File: src/rtl/instr_encoder_pkg.sv
// Shared opcode set and instruction-word field positions for the encoder and decoder.
// Used by instr_pack and instr_encoder.
package instr_encoder_pkg;

  localparam int INSTR_W = 16;

  typedef enum logic [3:0] {
    OP_ADD    = 4'h0,
    OP_SUB    = 4'h1,
    OP_OR     = 4'h2,
    OP_XOR    = 4'h3,
    OP_AND    = 4'h4,
    OP_NOT    = 4'h5,
    OP_READ   = 4'h6,
    OP_WRITE  = 4'h7,
    OP_LOAD   = 4'h8,
    OP_CMP    = 4'h9,
    OP_SHL    = 4'hA,
    OP_SHR    = 4'hB,
    OP_JUMPEQ = 4'hC,
    OP_JMP    = 4'hD,
    OP_SPEC   = 4'hE,
    OP_RSVD   = 4'hF
  } opcode_t;

  // Common fields
  localparam int OPCODE_MSB = 15;
  localparam int OPCODE_LSB = 12;
  localparam int MODE_BIT   = 8;

  // Register select fields
  localparam int RD_MSB = 11;
  localparam int RD_LSB = 9;
  localparam int RA_MSB = 7;
  localparam int RA_LSB = 5;
  localparam int RB_MSB = 4;
  localparam int RB_LSB = 2;

  // Immediate fields; WRITE splits imm[7:2] across the rD and low slots
  localparam int WR_IMM_HI_MSB = 11;
  localparam int WR_IMM_HI_LSB = 9;
  localparam int WR_IMM_LO_MSB = 2;
  localparam int WR_IMM_LO_LSB = 0;
  localparam int IMM8_MSB      = 7;
  localparam int IMM8_LSB      = 0;
  localparam int IMM5_MSB      = 4;
  localparam int IMM5_LSB      = 0;

  // True when an 8-bit immediate survives truncation to a signed 5-bit field.
  function automatic logic imm5_fits(input logic [7:0] imm);
    return imm[7:5] == {3{imm[4]}};
  endfunction

endpackage

File: src/rtl/instr_encoder_pack.sv
// instr_pack: combinational field-to-word packing plus a flag that the
// immediate is representable in the selected format.
module instr_pack
  import instr_encoder_pkg::*;
(
  input  logic [3:0]         I_opcode,
  input  logic [2:0]         I_rD_select,
  input  logic [2:0]         I_rA_select,
  input  logic [2:0]         I_rB_select,
  input  logic               I_mode,
  input  logic [7:0]         I_immediate,
  output logic [INSTR_W-1:0] O_word,
  output logic               O_representable
);

  always_comb begin
    O_word          = '0;
    O_representable = 1'b1;
    O_word[OPCODE_MSB:OPCODE_LSB] = I_opcode;
    O_word[MODE_BIT]              = I_mode;
    case (I_opcode)
      OP_WRITE: begin
        O_word[WR_IMM_HI_MSB:WR_IMM_HI_LSB] = I_immediate[7:5];
        O_word[RA_MSB:RA_LSB]               = I_rA_select;
        O_word[WR_IMM_LO_MSB:WR_IMM_LO_LSB] = I_immediate[4:2];
        O_representable                     = (I_immediate[1:0] == 2'b00);
      end
      OP_LOAD, OP_JMP: begin
        O_word[RD_MSB:RD_LSB]     = I_rD_select;
        O_word[IMM8_MSB:IMM8_LSB] = I_immediate;
      end
      default: begin
        O_word[RD_MSB:RD_LSB] = I_rD_select;
        O_word[RA_MSB:RA_LSB] = I_rA_select;
        if (I_mode) begin
          O_word[IMM5_MSB:IMM5_LSB] = I_immediate[4:0];
          O_representable           = imm5_fits(I_immediate);
        end else begin
          O_word[RB_MSB:RB_LSB] = I_rB_select;
        end
      end
    endcase
  end

endmodule

File: src/rtl/instr_encoder.sv
// instr_encoder: accepts field sets, packs them, tags each with an address and
// queues them in a 2-entry FIFO. Optional immediate range check: ENC_RANGE_CHECK_EN.
module instr_encoder
  import instr_encoder_pkg::*;
#(
  parameter int ADDR_W = 8
) (
  input  logic               I_clk,
  input  logic               I_reset,
  input  logic               I_enable,
  input  logic               I_valid,
  output logic               O_ready,
  input  logic [3:0]         I_opcode,
  input  logic [2:0]         I_rD_select,
  input  logic [2:0]         I_rA_select,
  input  logic [2:0]         I_rB_select,
  input  logic               I_mode,
  input  logic [7:0]         I_immediate,
  input  logic               I_addr_load,
  input  logic [ADDR_W-1:0]  I_addr_base,
  output logic               O_valid,
  input  logic               I_ready,
  output logic [INSTR_W-1:0] O_instruction,
  output logic [ADDR_W-1:0]  O_addr,
  output logic               O_error
);

`ifdef ENC_RANGE_CHECK_EN
  localparam bit RANGE_CHECK = 1'b1;
`else
  localparam bit RANGE_CHECK = 1'b0;
`endif

  typedef struct packed {
    logic [INSTR_W-1:0] instr;
    logic [ADDR_W-1:0]  addr;
  } entry_t;

  entry_t             entry_reg [2];
  entry_t             entry_next [2];
  logic [1:0]         count_reg, count_next;
  logic [ADDR_W-1:0]  addr_cnt_reg, addr_cnt_next;
  logic               error_reg, error_next;

  logic [INSTR_W-1:0] packed_word;
  logic               fits;
  logic               accept, reject, push, pop;
  logic [ADDR_W-1:0]  tag;
  entry_t             new_entry;

  instr_pack u_pack (
    .I_opcode        (I_opcode),
    .I_rD_select     (I_rD_select),
    .I_rA_select     (I_rA_select),
    .I_rB_select     (I_rB_select),
    .I_mode          (I_mode),
    .I_immediate     (I_immediate),
    .O_word          (packed_word),
    .O_representable (fits)
  );

  // Ready depends only on registered occupancy, never on I_ready.
  assign O_ready   = !I_reset && I_enable && (count_reg != 2'd2);
  assign accept    = I_valid && O_ready;
  assign reject    = RANGE_CHECK && !fits;
  assign push      = accept && !reject;
  assign pop       = (count_reg != 2'd0) && I_ready;
  assign tag       = I_addr_load ? I_addr_base : addr_cnt_reg;
  assign new_entry = '{instr: packed_word, addr: tag};

  // Entry 0 is always the head; a pop shifts entry 1 down.
  always_comb begin
    entry_next = entry_reg;
    count_next = count_reg;
    case ({push, pop})
      2'b10: begin
        entry_next[count_reg[0]] = new_entry;
        count_next = count_reg + 2'd1;
      end
      2'b01: begin
        entry_next[0] = entry_reg[1];
        count_next = count_reg - 2'd1;
      end
      2'b11: entry_next[0] = new_entry;  // only reachable at count 1
      default: ;
    endcase
  end

  always_comb begin
    addr_cnt_next = addr_cnt_reg;
    if (push)
      addr_cnt_next = tag + ADDR_W'(1);
    else if (I_addr_load)
      addr_cnt_next = I_addr_base;
  end

  assign error_next = accept && reject;

  always_ff @(posedge I_clk) begin
    if (I_reset) begin
      count_reg    <= 2'd0;
      addr_cnt_reg <= '0;
      error_reg    <= 1'b0;
      for (int i = 0; i < 2; i++) entry_reg[i] <= '0;
    end else begin
      count_reg    <= count_next;
      addr_cnt_reg <= addr_cnt_next;
      error_reg    <= error_next;
      for (int i = 0; i < 2; i++) entry_reg[i] <= entry_next[i];
    end
  end

  assign O_valid       = (count_reg != 2'd0);
  assign O_instruction = entry_reg[0].instr;
  assign O_addr        = entry_reg[0].addr;
  assign O_error       = error_reg;

endmodule

File: config.mk
export PLATFORM = asap7
export DESIGN_NAME = instr_encoder
export DESIGN_NICKNAME = d
export VERILOG_FILES = /design/src/rtl/instr_encoder_pkg.sv /design/src/rtl/instr_encoder_pack.sv /design/src/rtl/instr_encoder.sv
export SDC_FILE = /design/constraint.sdc
export NUM_CORES = 1
export LEC_CHECK = 0
export ABC_AREA = 1
export BUFFER_PORTS_ARGS = -buffer_cell BUFx4_ASAP7_75t_R
export CORE_UTILIZATION = 40
export CORNER = TC
export DETAILED_ROUTE_END_ITERATION = 8
export GPL_TIMING_DRIVEN = 0
export HOLD_SLACK_MARGIN = 6.0
export PLACE_DENSITY_LB_ADDON = 0.1
export SYNTH_ARGS = -nofsm -noshare
export SYNTH_HDL_FRONTEND = slang
export SYNTH_HIERARCHICAL = 1
export SYNTH_MINIMUM_KEEP_SIZE = 0
export SYNTH_SLANG_ARGS = --single-unit
File: constraint.sdc
# times in ps, capacitances in fF
create_clock -name I_clk -period 270 [get_ports I_clk]
set_input_delay 27 -clock I_clk [delete_from_list [all_inputs] [get_ports I_clk]]
set_output_delay 27 -clock I_clk [all_outputs]
set_load 1 [all_outputs]
==> results of run 1 <==
==> cell type report <==
class	count	area, um2
fill	697	62.3
multi-input combinational	260	27.9
sequential	58	16.9
timing repair buffer	65	6.49
buffer	54	4.94
clock buffer	16	2.55
tap	82	2.39
inverter	44	2.04
tie	1	0.0437
==> worst max-delay path by stage <==
stage,to
6_report,O_addr[0]
5_1_grt,addr_cnt_reg[6]
4_1_cts,O_addr[0]
3_5_place_dp,O_addr[0]
3_3_place_gp,O_addr[0]
2_1_floorplan,addr_cnt_reg[3]
==> power by group through the flow <==
stage          clock network [W]  registers [W]  logic [W]
6_report                0.000284       0.000271   0.000150
2_1_floorplan                  0       0.000281   0.000109
3_5_place_dp                   0       0.000282   0.000150
5_1_grt                 0.000297       0.000272   0.000158
4_1_cts                 0.000288       0.000271   0.000151
3_3_place_gp                   0       0.000282   0.000149
==> worst max-delay path, stage by stage (launching register included) <==
cell and delay [ps]:
DFFHQNx1 60, INVx2 23, NAND2x2 15, NAND3x2 26
INVx4 13, AO21x2 30, BUFx2 36, OA21x2 28
AOI21x1 12
==> layer usage <==
metal,vias up,track usage [%]
M7,-,0
M6,0,0
M5,0,3.49
M4,48,1.92
M3,141,13.1
M2,1858,18.3
M1,1479,-
==> metrics by stage <==
step	power, W	worst slack [ps]	instance area (um2)	hold slack [ps]
2_1_floorplan	0.000391	22.0	51.8	51.1
3_3_place_gp	0.000431	2.48	60.2	52.2
3_5_place_dp	0.000431	1.76	60.2	52.8
4_1_cts	0.000711	2.67	63.1	10.3
5_1_grt	0.000726	3.03	63.2	9.73
6_report	0.000705	10.4	63.2	12.4
==> repair_timing <==
item | in CTS | in global routing
setup buffers | 0 | 2
hold endpoints to repair | 5 | 0
hold buffers | 4 | 0
endpoints found under the setup margin | 0 | 32
==> results.cfg, run 1 <==
[run_status]
status = complete, no violations

[timing]
finalSetupTns_ps = 0
worst_pin_slew_ps = 86.4
layout_worst_path_cycle_share_pct = 96.2
fin_skew_ps = 3.52
setup_viol = 0
fmax_mhz = 3850
max_slew_margin_pct = 73.0
finalCriticalPeriod_ps = 260
rsz0062_at_grt = no
hold_viol = 0
slew_viol_final = 0

[pwr]
p_comb_share_pct = 21.2
ir_drop_mv = 3.21
netSwitchingFraction_pct = 25.5
leakagePower_nw = 60.2
switchingPower_w = 0.000180
intPower_w = 0.000525
p_seq_share_pct = 38.4
power_density_nw_per_um2 = 11200
p_clk_share_pct = 40.3

[global_routing]
grt_usage_pct = 7.46
first_global_vias = 3391
grt_max_degree = 11
grt_pass1_wl_um = 1650
grt_remaining_overflow = 0

[detailed_routing]
viasPerCell = 6.08
wl_per_cell_um = 1.76
drt_first_pass_iters = 6
top_layer_used = M5
drc = 0
wl_m4_um = 52
dr_wl_m3_um = 445
routed_wirelength_um = 1020
drt-initial-drc-count = 41
num_vias = 3526
postRouteAntennaNets = 0
wirelength_m2_um = 474

[flow_run]
drv_cap = 0

[floorplan]
die_y_um = 13.4
initial_core_util_pct = 41.3
die_area_um2 = 179
rows = 41
die_x_um = 13.4
pin_count = 63
core_um2 = 126

[worst_setup_path]
startpoint_type = register
cp-startpoint = count_reg[1]
crit_type = reg2reg
rr_startpoint = count_reg[1]
crit_fanout = 10
cp.arrival_ps = 309
reg2reg_depth = 8
r2r_slack_ps = 10
endpoint_kind = register
rr_endpoint = O_addr[0]
required_ps = 319

[clocking]
cts_made_buffers = 9
clock_sinks = 58
cts_buffer_depth = 2
cts_tree = built
cts_resized = 0
h-tree-depth = 3
clock_latency_ps = 62
cts_root_buffer = BUFx4
clk_pin_slew_worst_paths_ps = 21

[final_layout]
area_growth_pct = 22.1
utilization_pct = 50.4
finalNetCount = 529
drive_gt1_share_pct = 44.0
diodes = 0
stdcell_count = 580
largest_reg_flops = 24
layout_commonest_cell = BUFx4
final_cell_mix = 68 x BUFx4, 58 x DFFHQNx1, 58 x NAND2x1

[min_path]
hold_end = O_addr[4]
min_path_type = in2reg
hold_depth = 4
hp-start = I_addr_base[4]

[synth]
netlist_area_um2 = 51.8
ys.warnings.count = 33
synth.net_count = 453
syn_area_per_cell_um2 = 0.124
syn_inst = 417

[placed_design]
dp_hpwl_um = 768
dp_cells = 558
gp_congestion = 0.537
port_buffers = 59
No activity file was read; power rests on OpenSTA's default activity.
==> run 2, diff against run 1 <==
Settings changed: ABC_AREA 1 to default, CTS_CLUSTER_SIZE from default to 40.
==> results.cfg, run 2 <==
[timing]
finalCriticalPeriod_ps = 267
max_slew_margin_pct = 81.0
setup_viol = 0
fin_skew_ps = 3.80
rsz0062_at_grt = yes
slew_viol_final = 0
finalSetupTns_ps = 0
fmax_mhz = 3740
hold_viol = 0
holdWs_ps = 16.2
layout_worst_path_cycle_share_pct = 99.1
worst_pin_slew_ps = 60.9

[global_routing]
first_global_vias = 3424
grt_usage_pct = 7.79
use_m4_pct = 2.08
grt_pass1_wl_um = 1640
grt_max_degree = 11
m3_usage_pct = 14.7
top_usage_layer = M2
grt_use_m2_pct = 17.8
grt_remaining_overflow = 0

[placed_design]
gp_congestion = 0.522
dp_hpwl_um = 755
dp_cells = 523
port_buffers = 59
dpl-instance-area_um2 = 56.4

[floorplan]
core_um2 = 118
die_x_um = 13.0
pin_count = 63
rows = 40
die_y_um = 13.0
initial_core_util_pct = 40.8
die_area_um2 = 168

[detailed_routing]
postRouteAntennaNets = 0
routed_wirelength_um = 1030
drc = 0
wl_per_cell_um = 1.87
drt_first_pass_iters = 4
viasPerCell = 6.51
num_vias = 3578
drt-initial-drc-count = 60

[final_layout]
final_cell_mix = 68 x BUFx4, 58 x DFFHQNx1, 49 x INVx1, 49 x OA211x2, 47 x BUFx2
finalNetCount = 501
utilization_pct = 50.6
drive_gt1_share_pct = 48.9
layout_commonest_cell = BUFx4
area_growth_pct = 24.0
diodes = 0
n_fill_cell = 674
stdcell_count = 550
post-route-cell-area_um2 = 59.6
largest_reg_flops = 24

[pwr]
switchingPower_w = 0.000163
p_comb_share_pct = 20.9
ir_drop_mv = 5.14
p_seq_share_pct = 43.2
intPower_w = 0.000477
power_density_nw_per_um2 = 10700
leakagePower_nw = 56.4
p_clk_share_pct = 35.9
netSwitchingFraction_pct = 25.5

[worst_setup_path]
rr_endpoint = O_addr[2]
crit_type = reg2reg
crit_fanout = 8
reg2reg_depth = 7
startpoint_type = register
cp-startpoint = count_reg[0]
required_ps = 316
cp.arrival_ps = 314
rr_startpoint = count_reg[0]
r2r_slack_ps = 3
endpoint_kind = register
critPathCapture = O_addr[2]

[clocking]
clock_latency_ps = 62
clock_sinks = 58
cts_made_buffers = 9
cts_tree = built
clk_pin_slew_worst_paths_ps = 21
h-tree-depth = 3
cts_buffer_depth = 2
cts_root_buffer = BUFx4

[flow_run]
drv_cap = 0

[min_path]
min_path_type = in2reg

[run_status]
status = complete, no violations

[synth]
syn_area_per_cell_um2 = 0.125
syn_inst = 384
ys.warnings.count = 33
netlist_area_um2 = 48.1
synth.net_count = 420
==> run 2: power groups by stage <==
stage          clock (W)  combinational [W]  sequential, W
2_1_floorplan          0          0.0000896       0.000286
3_3_place_gp           0           0.000130       0.000287
3_5_place_dp           0           0.000130       0.000287
4_1_cts         0.000233           0.000133       0.000277
5_1_grt         0.000243           0.000141       0.000277
6_report        0.000230           0.000134       0.000277
==> run 2: worst min-delay path by stage <==
stage	depth (start not counted)	slack (ps)	end	start
global placement	2	46	O_addr[5]	I_reset
global route	4	13	count_reg[1]	I_ready
CTS	4	13	count_reg[1]	I_ready
finish	4	16	count_reg[1]	I_ready
floorplan	2	43	O_addr[4]	I_reset
detailed placement	2	46	O_addr[6]	I_reset
==> run 2: layout make-up <==
cell class,instances,area (um2),area share [%]
Timing Repair Buffer,70,6.95,11.7
Clock inverter,2,0.146,0.245
Buffer,57,4.74,7.95
Inverter,52,2.36,3.96
Tap cell,80,2.33,3.91
Clock buffer,14,1.85,3.11
Tie cell,1,0.0437,0.0734
Sequential cell,58,16.9,28.4
Multi-Input combinational cell,216,24.3,40.7
==> run 2: metrics by stage <==
| step | setup WS [ps] | power [W] |
|---|---|---|
| 2_1_floorplan | 8.88 | 0.000376 |
| 3_3_place_gp | -13.0 | 0.000417 |
| 3_5_place_dp | -11.4 | 0.000417 |
| 4_1_cts | 0.775 | 0.000643 |
| 5_1_grt | -4.55 | 0.000662 |
| 6_report | 2.55 | 0.000640 |
==> run 2: critical path: stages (launching register included) <==
cell	delay (ps)
DFFHQNx1	55
BUFx6f	22
INVx3	8
OA211x2	34
AO32x2	49
BUFx3	29
OA211x2	37
AOI211x1	15
==> run 2: metal layers <==
metal	up-vias	wire length, um
M6	0	0
M1	1457	-
M4	47	65
M7	-	0
M5	0	50
M3	170	476
M2	1904	438
==> run 2: repair_timing <==
action / CTS / global route
setup endpoints to repair: 22 / 22
resized for setup: 7 / 6
gates cloned: 1 / 1
endpoints found under the hold margin: 4 / 0
setup buffers: 2 / 5
pin swaps: 2 / 1
hold buffers: 2 / 0
==> run 3, diff against run 2 <==
Clock period 270 ps to 230 ps, I/O delays scaled along.
==> results.cfg, run 3 (synthesized netlist as in run 2, its figures left out) <==
[run_status]
status = complete, but fails checks
violations = negative setup slack

[clocking]
h-tree-depth = 3
clock_latency_ps = 61
clock_sinks = 58
clk_pin_slew_worst_paths_ps = 18
cts_buffer_depth = 2
cts_root_buffer = BUFx4
cts_tree = built
cts_made_buffers = 9

[timing]
fin_ws_ps = -36.0
slew_viol_final = 0
fin_skew_ps = 3.30
layout_worst_path_cycle_share_pct = 116
worst_pin_slew_ps = 61.2
max_slew_margin_pct = 80.9
setup_viol = 57
rsz0062_at_grt = yes
finalCriticalPeriod_ps = 266
fmax_mhz = 3760
hold_viol = 0

[global_routing]
grt_max_degree = 11
grt_pass1_wl_um = 1670
grt_usage_pct = 8.03
grt_remaining_overflow = 0
first_global_vias = 3518

[detailed_routing]
routed_wirelength_um = 1070
viasPerCell = 6.57
drt-initial-drc-count = 83
wl_per_cell_um = 1.92
drt_first_pass_iters = 4
drc = 0
num_vias = 3670
postRouteAntennaNets = 0

[placed_design]
gp_congestion = 0.521
dp_cells = 523
port_buffers = 59
dp_hpwl_um = 750

[worst_setup_path]
crit_fanout = 7
rr_endpoint = O_instruction[4]
r2r_slack_ps = -36
endpoint_kind = register
crit_type = reg2reg
rr_startpoint = count_reg[0]
startpoint_type = register
cp.arrival_ps = 312
reg2reg_depth = 7
required_ps = 276

[floorplan]
rows = 40
die_area_um2 = 168
die_x_um = 13.0
pin_count = 63
core_um2 = 118
die_y_um = 13.0
initial_core_util_pct = 40.8

[final_layout]
area_growth_pct = 27.6
final_cell_mix = 67 x BUFx4, 58 x DFFHQNx1, 49 x INVx1, 49 x OA211x2, 42 x BUFx2
utilization_pct = 52.1
diodes = 0
stdcell_count = 559
largest_reg_flops = 24
layout_commonest_cell = BUFx4
finalNetCount = 514
n_fill_cell = 650
drive_gt1_share_pct = 50.7

[pwr]
p_comb_share_pct = 23.9
p_clk_share_pct = 28.5
leakagePower_nw = 61.6
intPower_w = 0.000506
netSwitchingFraction_pct = 26.1
switchingPower_w = 0.000179
p_seq_share_pct = 47.6
ir_drop_mv = 5.28
power_density_nw_per_um2 = 11200

[flow_run]
drv_cap = 0

[min_path]
hp-start = I_ready
min_path_type = in2reg
hold_end = count_reg[1]
hold_depth = 4
-- run 3: cell count changes in the layout (fill, tap and decap cells not counted), moves of 2 or more --
cell     change
BUFx10       -4
BUFx3        +4
AND4x2       +2
BUFx6f      +14
BUFx2        -5
AND4x1       -2
BUFx12f      +2
INVx3        -3
-- run 3: critical path, stage by stage (launching register included) --
cell and delay, ps:
DFFHQNx1 55, BUFx6f 22, INVx4 7, OA211x2 33
AO32x2 52, BUFx6f 28, OA211x2 36, AOI211x1 16
-- run 3: layout make-up --
class	instances	area, um2	share of cell area (%)
clock buffers	12	1.27	2.07
flip-flops and latches	58	16.9	27.6
inverters	52	2.38	3.87
multi-input cells	216	24.4	39.7
plain buffers	57	5.41	8.82
tie cells	1	0.0437	0.0713
repair buffers	83	8.62	14.0
well taps	80	2.33	3.80
-- run 3: worst max path at each step --
stage	startpoint	cells after the start	slack [ps]	to
2_1_floorplan	count_reg[0]	8	-21	O_addr[7]
3_3_place_gp	I_opcode[2]	9	-42	O_instruction[2]
3_5_place_dp	I_opcode[2]	9	-42	O_instruction[2]
4_1_cts	count_reg[0]	7	-38	O_instruction[4]
5_1_grt	count_reg[0]	7	-44	O_addr[2]
6_report	count_reg[0]	7	-36	O_instruction[4]
-- run 3: through the flow --
| stage | setup slack (ps) | TNS (ps) | hold WS [ps] | cell area, um2 | power, W |
|---|---|---|---|---|---|
| after floorplan | -21.2 | -502 | 38.7 | 48.3 | 0.000443 |
| after global placement | -41.9 | -1266 | 42.4 | 56.6 | 0.000490 |
| after detailed placement | -42.4 | -1303 | 41.7 | 56.6 | 0.000490 |
| after CTS | -38.0 | -997 | 7.28 | 59.9 | 0.000688 |
| after global routing | -44.0 | -1430 | 9.48 | 61.3 | 0.000712 |
| final | -36.0 | -1031 | 14.7 | 61.3 | 0.000686 |
-- run 3: repair_timing --
action / 4_1_cts / 5_1_grt
cloned: 3 / 3
setup buffers: 11 / 6
pin swaps: 12 / 19
resized for setup: 19 / 24
hold buffers: 2 / 0
hold endpoints to repair: 4 / 0
endpoints found under the setup margin: 52 / 56
-- run 3: routing by layer --
layer | global-route usage, % | routed length, um
M2 | 18.1 | 451
M3 | 15.6 | 513
M4 | 2.06 | 63
M5 | 3.73 | 44
M6 | 0 | 0
M7 | 0 | 0
-- run 3: power by group through the flow --
stage | combinational, W | clock (W) | sequential (W)
floorplan | 0.000106 | 0 | 0.000337
global placement | 0.000153 | 0 | 0.000338
detailed placement | 0.000153 | 0 | 0.000338
CTS | 0.000163 | 0.000199 | 0.000326
global route | 0.000173 | 0.000212 | 0.000327
finish | 0.000164 | 0.000195 | 0.000326
